### src/rtl/inv_alu_if.sv
// Bundle of the inv_alu start/busy/done handshake, operand bus and debug state.
// Handshake: start is taken only while idle; busy is high while working; done pulses one cycle with opA/rem/err valid.
interface inv_alu_if;
  logic        start;
  logic        opcode;
  logic [15:0] res;
  logic [7:0]  opB;
  logic [7:0]  opA;
  logic [7:0]  rem;
  logic        err;
  logic        busy;
  logic        done;
  logic [1:0]  dbg_state;

  modport master (
    output start, opcode, res, opB,
    input  opA, rem, err, busy, done, dbg_state
  );

  modport slave (
    input  start, opcode, res, opB,
    output opA, rem, err, busy, done, dbg_state
  );
endinterface

### src/rtl/inv_alu.sv
// Sequential inverse of the 8-bit ALU: undoes add by subtraction, multiply by restoring division.
// Optional macro INV_ALU_REM_EN keeps the remainder register; otherwise rem reads 0.
module inv_alu (
  input  logic       clk,
  input  logic       rst,
  inv_alu_if.slave   bus
);
  typedef enum logic [1:0] {IDLE = 2'd0, SUB = 2'd1, DIV = 2'd2, DONE = 2'd3} state_t;

  state_t      state_q, state_d;
  logic [15:0] work_q, work_d;   // latched res; becomes the quotient shift register in DIV
  logic [7:0]  opb_q, opb_d;
  logic [7:0]  prem_q, prem_d;
  logic [3:0]  cnt_q, cnt_d;
  logic [7:0]  opa_q, opa_d;
  logic        err_q, err_d;
`ifdef INV_ALU_REM_EN
  logic [7:0]  rem_q, rem_d;
`endif

  logic [16:0] diff;
  logic [8:0]  trial;
  logic        fits;
  logic [15:0] quo_nxt;
  logic [7:0]  prem_nxt;

  // One restoring step: the 9-bit trial never exceeds 2*opB-1, so the kept remainder fits in 8 bits.
  always_comb begin
    diff     = {1'b0, work_q} - {9'b0, opb_q};
    trial    = {prem_q, work_q[15]};
    fits     = (trial >= {1'b0, opb_q});
    quo_nxt  = {work_q[14:0], fits};
    prem_nxt = fits ? 8'(trial - {1'b0, opb_q}) : trial[7:0];
  end

  always_comb begin
    state_d = state_q;
    work_d  = work_q;
    opb_d   = opb_q;
    prem_d  = prem_q;
    cnt_d   = cnt_q;
    opa_d   = opa_q;
    err_d   = err_q;
`ifdef INV_ALU_REM_EN
    rem_d   = rem_q;
`endif
    case (state_q)
      IDLE: begin
        if (bus.start) begin
          work_d = bus.res;
          opb_d  = bus.opB;
          prem_d = 8'h00;
          cnt_d  = 4'd0;
          if (!bus.opcode) begin
            state_d = SUB;
          end else if (bus.opB != 8'h00) begin
            state_d = DIV;
          end else begin
            opa_d   = 8'hFF;
            err_d   = 1'b1;
`ifdef INV_ALU_REM_EN
            rem_d   = bus.res[7:0];
`endif
            state_d = DONE;
          end
        end
      end
      SUB: begin
        opa_d   = diff[7:0];
        err_d   = (work_q < {8'h00, opb_q}) || (|diff[16:8]);
`ifdef INV_ALU_REM_EN
        rem_d   = 8'h00;
`endif
        state_d = DONE;
      end
      DIV: begin
        work_d = quo_nxt;
        prem_d = prem_nxt;
        cnt_d  = cnt_q + 4'd1;
        if (cnt_q == 4'd15) begin
          opa_d   = quo_nxt[7:0];
          err_d   = |quo_nxt[15:8];
`ifdef INV_ALU_REM_EN
          rem_d   = prem_nxt;
`endif
          state_d = DONE;
        end
      end
      DONE: state_d = IDLE;
      default: state_d = IDLE;
    endcase
  end

  always_ff @(posedge clk or posedge rst) begin
    if (rst) begin
      state_q <= IDLE;
      work_q  <= 16'h0000;
      opb_q   <= 8'h00;
      prem_q  <= 8'h00;
      cnt_q   <= 4'd0;
      opa_q   <= 8'h00;
      err_q   <= 1'b0;
    end else begin
      state_q <= state_d;
      work_q  <= work_d;
      opb_q   <= opb_d;
      prem_q  <= prem_d;
      cnt_q   <= cnt_d;
      opa_q   <= opa_d;
      err_q   <= err_d;
    end
  end

`ifdef INV_ALU_REM_EN
  always_ff @(posedge clk or posedge rst) begin
    if (rst) rem_q <= 8'h00;
    else     rem_q <= rem_d;
  end
  assign bus.rem = rem_q;
`else
  assign bus.rem = 8'h00;
`endif

  assign bus.opA       = opa_q;
  assign bus.err       = err_q;
  assign bus.busy      = (state_q == SUB) || (state_q == DIV);
  assign bus.done      = (state_q == DONE);
  assign bus.dbg_state = state_q;
endmodule

### src/flat_wrapper.sv
// flat-port wrapper written by rule: the top's interface ports become plain ports
module inv_alu_flat 
  (clk, rst, bus_start, bus_opcode, bus_res, bus_opB, bus_opA, bus_rem, bus_err, bus_busy, bus_done, bus_dbg_state);
  inv_alu_if bus_i ();
  input  logic clk;
  input  logic rst;
  input wire logic [$bits(bus_i.start)-1:0] bus_start;
  input wire logic [$bits(bus_i.opcode)-1:0] bus_opcode;
  input wire logic [$bits(bus_i.res)-1:0] bus_res;
  input wire logic [$bits(bus_i.opB)-1:0] bus_opB;
  output wire logic [$bits(bus_i.opA)-1:0] bus_opA;
  output wire logic [$bits(bus_i.rem)-1:0] bus_rem;
  output wire logic [$bits(bus_i.err)-1:0] bus_err;
  output wire logic [$bits(bus_i.busy)-1:0] bus_busy;
  output wire logic [$bits(bus_i.done)-1:0] bus_done;
  output wire logic [$bits(bus_i.dbg_state)-1:0] bus_dbg_state;
  assign bus_i.start = bus_start;
  assign bus_i.opcode = bus_opcode;
  assign bus_i.res = bus_res;
  assign bus_i.opB = bus_opB;
  assign bus_opA = bus_i.opA;
  assign bus_rem = bus_i.rem;
  assign bus_err = bus_i.err;
  assign bus_busy = bus_i.busy;
  assign bus_done = bus_i.done;
  assign bus_dbg_state = bus_i.dbg_state;
  inv_alu u_core (.clk(clk), .rst(rst), .bus(bus_i));
endmodule
### config.mk
export PLATFORM = asap7
export DESIGN_NAME = inv_alu_flat
export DESIGN_NICKNAME = d
export VERILOG_FILES = /design/src/rtl/inv_alu_if.sv /design/src/rtl/inv_alu.sv /design/src/flat_wrapper.sv
export SDC_FILE = /design/constraint.sdc
export NUM_CORES = 1
export LEC_CHECK = 0
export BUFFER_PORTS_ARGS = -buffer_cell BUFx4_ASAP7_75t_R
export CORE_UTILIZATION = 40
export CORNER = TC
export DETAILED_ROUTE_END_ITERATION = 12
export MAX_ROUTING_LAYER = M5
export PLACE_DENSITY = 0.67
export SKIP_CTS_REPAIR_TIMING = 1
export SLEW_MARGIN = 5
export SYNTH_ARGS = -nofsm -noshare
export SYNTH_HDL_FRONTEND = slang
export SYNTH_SLANG_ARGS = --single-unit
export TNS_END_PERCENT = 100
### constraint.sdc
# times in ps, capacitances in fF
create_clock -name clk -period 680 [get_ports clk]
set_input_delay 136 -clock clk [delete_from_list [all_inputs] [get_ports clk]]
set_output_delay 136 -clock clk [all_outputs]
set_load 0.5 [all_outputs]
==> results of run 1 <==
==> per-stage QoR <==
stage                       util  worst slack [ps]
after floorplan                -             275.7
after global placement    0.4644             256.8
after detailed placement  0.4644             247.9
after CTS                 0.4722             220.9
after global routing      0.4722             212.0
final                     0.4722             223.6
==> final timing paths <==
| kind | from | to | slack [ps] |
|---|---|---|---|
| max | u_core.bus.dbg_state[1] | bus_busy | 224 |
| min | u_core.bus.opA[2] | u_core.bus.opA[2] | 57 |
| max reg2reg | u_core.opb_q[0] | u_core.prem_q[4] | 245 |
| min reg2reg | u_core.bus.opA[2] | u_core.bus.opA[2] | 57 |
| max in group asynchronous | rst | u_core.prem_q[5] | 506 |
| min in group asynchronous | rst | u_core.cnt_q[0] | 126 |
==> power by group through the flow <==
stage	registers (mW)	logic (mW)	clock network, mW
finish	0.205	0.423	0.0501
global route	0.209	0.445	0.0535
CTS	0.205	0.424	0.0510
detailed placement	0.208	0.423	0
global placement	0.207	0.420	0
floorplan	0.179	0.408	0
==> per-layer routing <==
metal / vias to the layer above / track usage / routed length, um
M1: 1326 / - / -
M2: 2011 / 0.1723 / 391
M3: 171 / 0.1507 / 500
M4: 39 / 0.01540 / 72
M5: 0 / 0.02299 / 34
M6: 0 / - / 0
M7: - / - / 0
==> layout make-up <==
class	count	area share
Multi-Input combinational cell	238	0.4724
Timing Repair Buffer	42	0.07541
Tie cell	55	0.04261
Tap cell	80	0.04132
Inverter	44	0.03616
Clock buffer	8	0.01653
Sequential cell	47	0.3156
==> logic make-up (layout without fill, tap and decap cells) <==
group,Yosys count,after routing,synth area share
AOI/OAI and AO/OA,121,121,0.2874
xor gates and xnor gates,14,14,0.04589
adders and majority gates,12,12,0.03819
buffers and inverters,74,94,0.09503
DFF,47,47,0.3618
other,2,55,0.001776
and+or+nand+nor,91,91,0.1699
==> cells in the mapped netlist, types with 3 or more instances <==
master and instances:
AND4x1 3, NAND2x1 35, OR3x1 12, AOI21x1 19, OA211x2 21, INVx2 4
INVx1 39, BUFx2 20, AO32x1 10, AND3x1 10, AO22x1 3, BUFx6f 4
XNOR2x2 11, AO21x1 21, AO211x2 4, OR2x2 7, NOR2x1 5, DFFASRHQNx1 47
MAJx2 7, BUFx3 5, AOI221x1 3, OA21x2 23, OR4x1 4, AND2x2 9
OAI21x1 10, FAx1 4
==> critical path: stages, from the launching register on <==
cell and delay, ps:
DFFASRHQNx1 101, INVx2 36, NAND2x1 13, BUFx3 48, NAND2x1 30, BUFx4 29
==> state kept, by name, summed over array words and instances, names as in the netlist <==
signal,count
u_core.bus.opA,8
u_core.bus.err,1
u_core.bus.dbg_state,2
u_core.prem_q,8
u_core.opb_q,8
u_core.work_q,16
u_core.cnt_q,4
==> flow_metrics.env, run 1 <==
export IMPL_status="complete, no violations"
export IMPL_hold_class="flip-flop to flip-flop"
export IMPL_ant_nets=0
export IMPL_start_util=0.4119
export IMPL_cts_made_buffers=5
export IMPL_ys_ff_latch=47
export IMPL_htreeDepth=2
export IMPL_n_antenna_cell=0
export IMPL_placed_cells=506
export IMPL_rsz0062_at_grt="false"
export IMPL_synth_flop_cell="DFFASRHQNx1"
export IMPL_pwr_share_clk=0.074
export IMPL_syn_area_um2=49.25
export IMPL_numClockSinks=47
export IMPL_grt_overflow=0
export IMPL_grt_first_pass_wirelength_um=1615
export IMPL_clkLatencyLatePin_ps=58
export IMPL_clock_tree_root_cell="BUFx4"
export IMPL_finalCritPeriodShare=0.6712
export IMPL_p_sw_uw=297.4
export IMPL_yosys_warnings=1
export IMPL_dpl_hpwl_um=772.3
export IMPL_grt_max_degree=48
export IMPL_area_growth_pct=14.62
export IMPL_netlist_instances=361
export IMPL_synth_area_leader_cell="DFFASRHQNx1"
export IMPL_nNetsFinal=465
export IMPL_p_int_uw=380.6
export IMPL_path_clk_slew_ps=26
export IMPL_track_usage=0.09645
export IMPL_critPathRequiredTime_ps=544
export IMPL_fp_dieH_um=13.10
export IMPL_ys_seq_area_frac=0.3618
export IMPL_slew_headroom=0.3135
export IMPL_die_area_um2=171.5
export IMPL_finalNonFillerCells=514
export IMPL_syn_avg_cell_area_um2=0.1364
export IMPL_total_power_uw=678.1
export IMPL_end_kind="primary output"
export IMPL_cp_max_fo=33
export IMPL_core_area_um2=119.6
export IMPL_io_pin_count=49
export IMPL_cts_path_max_buffers=2
export IMPL_cellLeakagePower_nw=36.86
export IMPL_multi_input_area_um2=26.67
export IMPL_hold_violations=0
export IMPL_criticalPathCategory="flip-flop to primary output"
export IMPL_die_width_um=13.10
export IMPL_first_global_vias=3292
export IMPL_seqPwrFrac=0.303
export IMPL_fin_setup_tns_ps=0
export IMPL_drive_gt1_frac=0.3295
export IMPL_power_density_mw_per_mm2=12010
export IMPL_synth_cell_type_count=42
export IMPL_ff_latch_area_um2=17.82
export IMPL_fin_skew_ps=3.720
export IMPL_cp_arrival_ps=320
export IMPL_final_cell_mix="47 x DFFASRHQNx1, 47 x TIEHIx1, 45 x BUFx4"
export IMPL_cts_tree="built"
export IMPL_fmax_ghz=2.191
export IMPL_start_kind="flip-flop"
export IMPL_synth_area_top_cells="DFFASRHQNx1 36%, NAND2x1 6.2%, OA211x2 5.0%"
export IMPL_first_pass_iters=3
export IMPL_placed_area_um2=55.52
export IMPL_hold_depth=1
export IMPL_synth_top_area_frac=0.3618
export IMPL_port_buffers=40
export IMPL_drc=0
export IMPL_place_congestion=0.6088
export IMPL_drt_total_wl_um=999
export IMPL_post_drt_wl_per_cell_um=1.944
export IMPL_async_reset_ff_frac=1.000
export IMPL_irDropWorstVdd_mv=3.646
export IMPL_tightestPinTransition_ps=219.7
export IMPL_setup_viol=0
export IMPL_cap_violations=0
export IMPL_n_fill_cell=625
export IMPL_slew_violations=0
export IMPL_combPwrFrac=0.624
export IMPL_finish_instance_area_um2=56.45
export IMPL_vias=3547
export IMPL_rows=40
export IMPL_switching_share=0.4386
export IMPL_drt_vias_per_instance=6.901
export IMPL_drt_initial_drc_count=80
export IMPL_period_minus_slack_ps=456.4
export IMPL_reg2reg_depth=11
export IMPL_holdWs_ps=56.76
Note: power is estimated with default switching activity, not from simulation.
==> run 2, diff against run 1 <==
==> constraint.sdc (replaced) <==
# times in ps, capacitances in fF
create_clock -name clk -period 480 [get_ports clk]
set_input_delay 96 -clock clk [delete_from_list [all_inputs] [get_ports clk]]
set_output_delay 96 -clock clk [all_outputs]
set_load 0.5 [all_outputs]
==> flow_metrics.env, run 2 (synthesized netlist as in run 1, its figures left out) <==
export IMPL_status="complete, no violations"
export IMPL_path_clk_slew_ps=26
export IMPL_cp_arrival_ps=476
export IMPL_die_area_um2=171.5
export IMPL_die_width_um=13.10
export IMPL_core_area_um2=119.6
export IMPL_drt_initial_drc_count=66
export IMPL_slew_violations=0
export IMPL_start_kind="flip-flop"
export IMPL_numClockSinks=47
export IMPL_cts_path_max_buffers=2
export IMPL_drt_total_wl_um=996
export IMPL_clock_tree_root_cell="BUFx4"
export IMPL_n_antenna_cell=0
export IMPL_drt_vias_per_instance=6.870
export IMPL_hold_class="flip-flop to flip-flop"
export IMPL_dr_wl_m4_um=67
export IMPL_slew_headroom=0.3259
export IMPL_ant_nets=0
export IMPL_reg2reg_depth=11
export IMPL_critPathRequiredTime_ps=523
export IMPL_cap_violations=0
export IMPL_grt_first_pass_wirelength_um=1611
export IMPL_wl_m2_um=391
export IMPL_startpoint="u_core.opb_q[0]"
export IMPL_io_pin_count=49
export IMPL_tightestPinTransition_ps=215.7
export IMPL_top_register="u_core.work_q"
export IMPL_min_from="u_core.bus.opA[2]"
export IMPL_hold_depth=1
export IMPL_track_usage=0.09593
export IMPL_area_growth_pct=14.89
export IMPL_cts_made_buffers=5
export IMPL_first_pass_iters=3
export IMPL_drive_gt1_frac=0.3310
export IMPL_finalCritPeriodShare=0.9021
export IMPL_setup_viol=0
export IMPL_place_congestion=0.6269
export IMPL_dpl_hpwl_um=769.4
export IMPL_fp_dieH_um=13.10
export IMPL_drc=0
export IMPL_holdPathEnd="u_core.bus.opA[2]"
export IMPL_placed_area_um2=55.70
export IMPL_htreeDepth=2
export IMPL_rrSetupSlack_ps=47
export IMPL_period_minus_slack_ps=433.0
export IMPL_vias=3538
export IMPL_power_density_mw_per_mm2=17050
export IMPL_total_power_uw=965.0
export IMPL_cp_max_fo=12
export IMPL_first_global_vias=3276
export IMPL_criticalPathCategory="flip-flop to flip-flop"
export IMPL_finish_instance_area_um2=56.59
export IMPL_cellLeakagePower_nw=37.07
export IMPL_irDropWorstVdd_mv=5.316
export IMPL_end_kind="flip-flop"
export IMPL_cts_tree="built"
export IMPL_fmax_ghz=2.309
export IMPL_largest_reg_flops=16
export IMPL_r2r_end="u_core.prem_q[0]"
export IMPL_nNetsFinal=467
export IMPL_r2r_start="u_core.opb_q[0]"
export IMPL_fin_skew_ps=3.873
export IMPL_fin_setup_tns_ps=0
export IMPL_grt_overflow=0
export IMPL_final_cell_mix="47 x DFFASRHQNx1, 47 x TIEHIx1, 45 x BUFx4"
export IMPL_clkLatencyLatePin_ps=58
export IMPL_hold_violations=0
export IMPL_start_util=0.4119
export IMPL_post_drt_wl_per_cell_um=1.934
export IMPL_port_buffers=40
export IMPL_m3WireLength_um=505
export IMPL_rows=40
export IMPL_rsz0062_at_grt="false"
export IMPL_grt_max_degree=48
run 2: cell count changes in the layout (fill, tap and decap cells not counted):
cell / delta
BUFx3: +2
BUFx10: +1
BUFx8: -1
BUFx2: -1
run 2: report_power, final:
group | leakage (nW) | internal, mW | switching, mW
Sequential | 8.33 | 0.200 | 0.0847
Clock | 1.14 | 0.0346 | 0.0360
Combinational | 27.6 | 0.307 | 0.303
run 2: how the worst max path moves through the flow:
stage / end / slack (ps) / cells after the start
2_1_floorplan: u_core.prem_q[4] / 76 / 12
3_3_place_gp: u_core.prem_q[0] / 58 / 11
3_5_place_dp: u_core.prem_q[0] / 47 / 11
4_1_cts: u_core.prem_q[5] / 49 / 11
5_1_grt: u_core.prem_q[0] / 26 / 11
6_report: u_core.prem_q[0] / 47 / 11
run 2: stage by stage:
step	hold slack, ps	utilization	worst slack, ps	cells
floorplan	55.20	-	75.65	414
global placement	57.42	0.4659	58.28	508
detailed placement	59.62	0.4659	47.48	508
CTS	58.67	0.4733	48.77	515
global route	59.27	0.4733	25.97	515
finish	57.64	0.4733	46.99	515
run 2: routing by layer:
metal  global-route usage  part of all wire  up-vias
M4                0.01564             0.067       35
M2                 0.1712              0.39     2004
M5                0.02250             0.032        0
M6                      -                 0        0
M1                      -                 -     1330
M3                 0.1501              0.51      169
M7                      -                 0        -
run 2: layout make-up:
| cell class | count | area [um2] |
|---|---|---|
| repair buffers | 44 | 4.432 |
| tie cells | 55 | 2.406 |
| inverters | 44 | 2.041 |
| clock buffers | 7 | 0.8894 |
| well taps | 80 | 2.333 |
| flip-flops and latches | 47 | 17.82 |
| multi-input cells | 238 | 26.67 |
| fillers | 648 | 62.97 |
run 2: critical path, cell delays in order (launching register included):
cell         delay (ps)
DFFASRHQNx1          77
INVx1                30
NAND2x1              16
FAx1                 24
INVx1                18
FAx1                 39
MAJx2                38
AOI221x1             26
OA21x2               36
OAI21x1              54
OR3x1                32
AO32x1               23
==> run 3, diff against run 2 <==
==> constraint.sdc (replaced) <==
# times in ps, capacitances in fF
create_clock -name clk -period 480 [get_ports clk]
set_input_delay 24 -clock clk [delete_from_list [all_inputs] [get_ports clk]]
set_output_delay 24 -clock clk [all_outputs]
set_load 0.5 [all_outputs]
==> flow_metrics.env, run 3 (synthesized netlist as in run 1, its figures left out) <==
export IMPL_slew_headroom=0.3542
export IMPL_n_fill_cell=627
export IMPL_end_kind="flip-flop"
export IMPL_setup_viol=0
export IMPL_finalCritPeriodShare=0.9006
export IMPL_min_from="bus_opB[1]"
export IMPL_rrSetupSlack_ps=48
export IMPL_top_register="u_core.work_q"
export IMPL_irDropWorstVdd_mv=5.828
export IMPL_finish_instance_area_um2=57.28
export IMPL_hold_depth=3
export IMPL_nNetsFinal=476
export IMPL_grt_first_pass_wirelength_um=1627
export IMPL_first_pass_iters=4
export IMPL_fp_dieH_um=13.10
export IMPL_path_clk_slew_ps=25
export IMPL_area_growth_pct=16.31
export IMPL_grt_max_degree=48
export IMPL_cellLeakagePower_nw=37.69
export IMPL_rsz0062_at_grt="false"
export IMPL_track_usage=0.09703
export IMPL_largest_reg_flops=16
export IMPL_cts_tree="built"
export IMPL_io_pin_count=49
export IMPL_clkLatencyLatePin_ps=58
export IMPL_period_minus_slack_ps=432.3
export IMPL_post_drt_wl_per_cell_um=1.905
export IMPL_htreeDepth=2
export IMPL_fin_setup_tns_ps=0
export IMPL_hold_violations=0
export IMPL_cts_path_max_buffers=2
export IMPL_grt_overflow=0
export IMPL_ff_latch_area_um2=17.82
export IMPL_placed_area_um2=55.70
export IMPL_cp_max_fo=12
export IMPL_cp_arrival_ps=475
export IMPL_port_buffers=40
export IMPL_cap_violations=0
export IMPL_first_global_vias=3397
export IMPL_status="complete, no violations"
export IMPL_die_area_um2=171.5
export IMPL_fmax_ghz=2.313
export IMPL_numClockSinks=47
export IMPL_rows=40
export IMPL_drive_gt1_frac=0.3461
export IMPL_holdPathEnd="u_core.opb_q[1]"
export IMPL_fin_skew_ps=3.739
export IMPL_dpl_hpwl_um=781.3
export IMPL_critPathRequiredTime_ps=523
export IMPL_reg2reg_depth=11
export IMPL_vias=3557
export IMPL_core_area_um2=119.6
export IMPL_drt_initial_drc_count=64
export IMPL_final_cell_mix="47 x DFFASRHQNx1, 47 x TIEHIx1, 45 x BUFx4"
export IMPL_tightestPinTransition_ps=206.7
export IMPL_die_width_um=13.10
export IMPL_start_util=0.4119
export IMPL_ant_nets=0
export IMPL_power_density_mw_per_mm2=16870
export IMPL_place_congestion=0.6297
export IMPL_n_antenna_cell=0
export IMPL_multi_input_area_um2=26.67
export IMPL_cts_made_buffers=5
export IMPL_drc=0
export IMPL_clock_tree_root_cell="BUFx4"
export IMPL_drt_vias_per_instance=6.775
export IMPL_start_kind="flip-flop"
export IMPL_hold_class="input pin to flip-flop"
export IMPL_criticalPathCategory="flip-flop to flip-flop"
export IMPL_slew_violations=0
export IMPL_r2r_end="u_core.prem_q[0]"
export IMPL_r2r_start="u_core.opb_q[0]"
export IMPL_drt_total_wl_um=1000
==> run 3: metrics by stage <==
step                      setup WS (ps)  power, mW  cells  hold WS (ps)  utilization
after global placement            57.31     0.8914    508         57.60       0.4659
after global routing              28.00      1.008    525         6.959       0.4791
after detailed placement          46.76     0.8978    508         58.57       0.4659
final                             47.70     0.9664    525         10.45       0.4791
after floorplan                   75.65     0.8313    414         34.67            -
after CTS                         47.57     0.9675    516        -7.780       0.4737
==> run 3: how the worst max path moves through the flow <==
stage                    startpoint  slack, ps  cells after the start               end
global placement    u_core.opb_q[0]         57                     11  u_core.prem_q[0]
global route        u_core.opb_q[0]         28                     11  u_core.prem_q[6]
floorplan           u_core.opb_q[0]         76                     12  u_core.prem_q[4]
detailed placement  u_core.opb_q[0]         47                     11  u_core.prem_q[0]
CTS                 u_core.opb_q[0]         48                     11  u_core.prem_q[0]
finish              u_core.opb_q[0]         48                     11  u_core.prem_q[0]
==> run 3: routing by layer <==
layer,track usage,wire [um]
M2,0.1673,380
M3,0.1541,512
M4,0.01848,72
M5,0.02348,34
M6,-,0
M7,-,0
==> run 3: area by class of cell <==
| cell class | instances | share of cell area |
|---|---|---|
| multi-input combinational | 238 | 0.4655 |
| sequential | 47 | 0.3110 |
| timing repair buffer | 53 | 0.08883 |
| tie | 55 | 0.04200 |
| tap | 80 | 0.04072 |
| inverter | 44 | 0.03563 |
| clock buffer | 8 | 0.01629 |
==> run 3: power breakdown <==
part	switching, mW	internal (mW)	leakage (nW)
Combinational	0.302	0.308	28.2
Clock	0.0367	0.0349	1.14
Sequential	0.0848	0.200	8.33
Total	0.423	0.543	37.7
==> run 3: worst max-delay path, cell delays in order (launching register included) <==
cell and delay, ps:
DFFASRHQNx1 78, INVx1 30, NAND2x1 16, FAx1 23, INVx1 18, FAx1 38
MAJx2 38, AOI221x1 27, OA21x2 36, OAI21x1 54, OR3x1 32, AO32x1 24
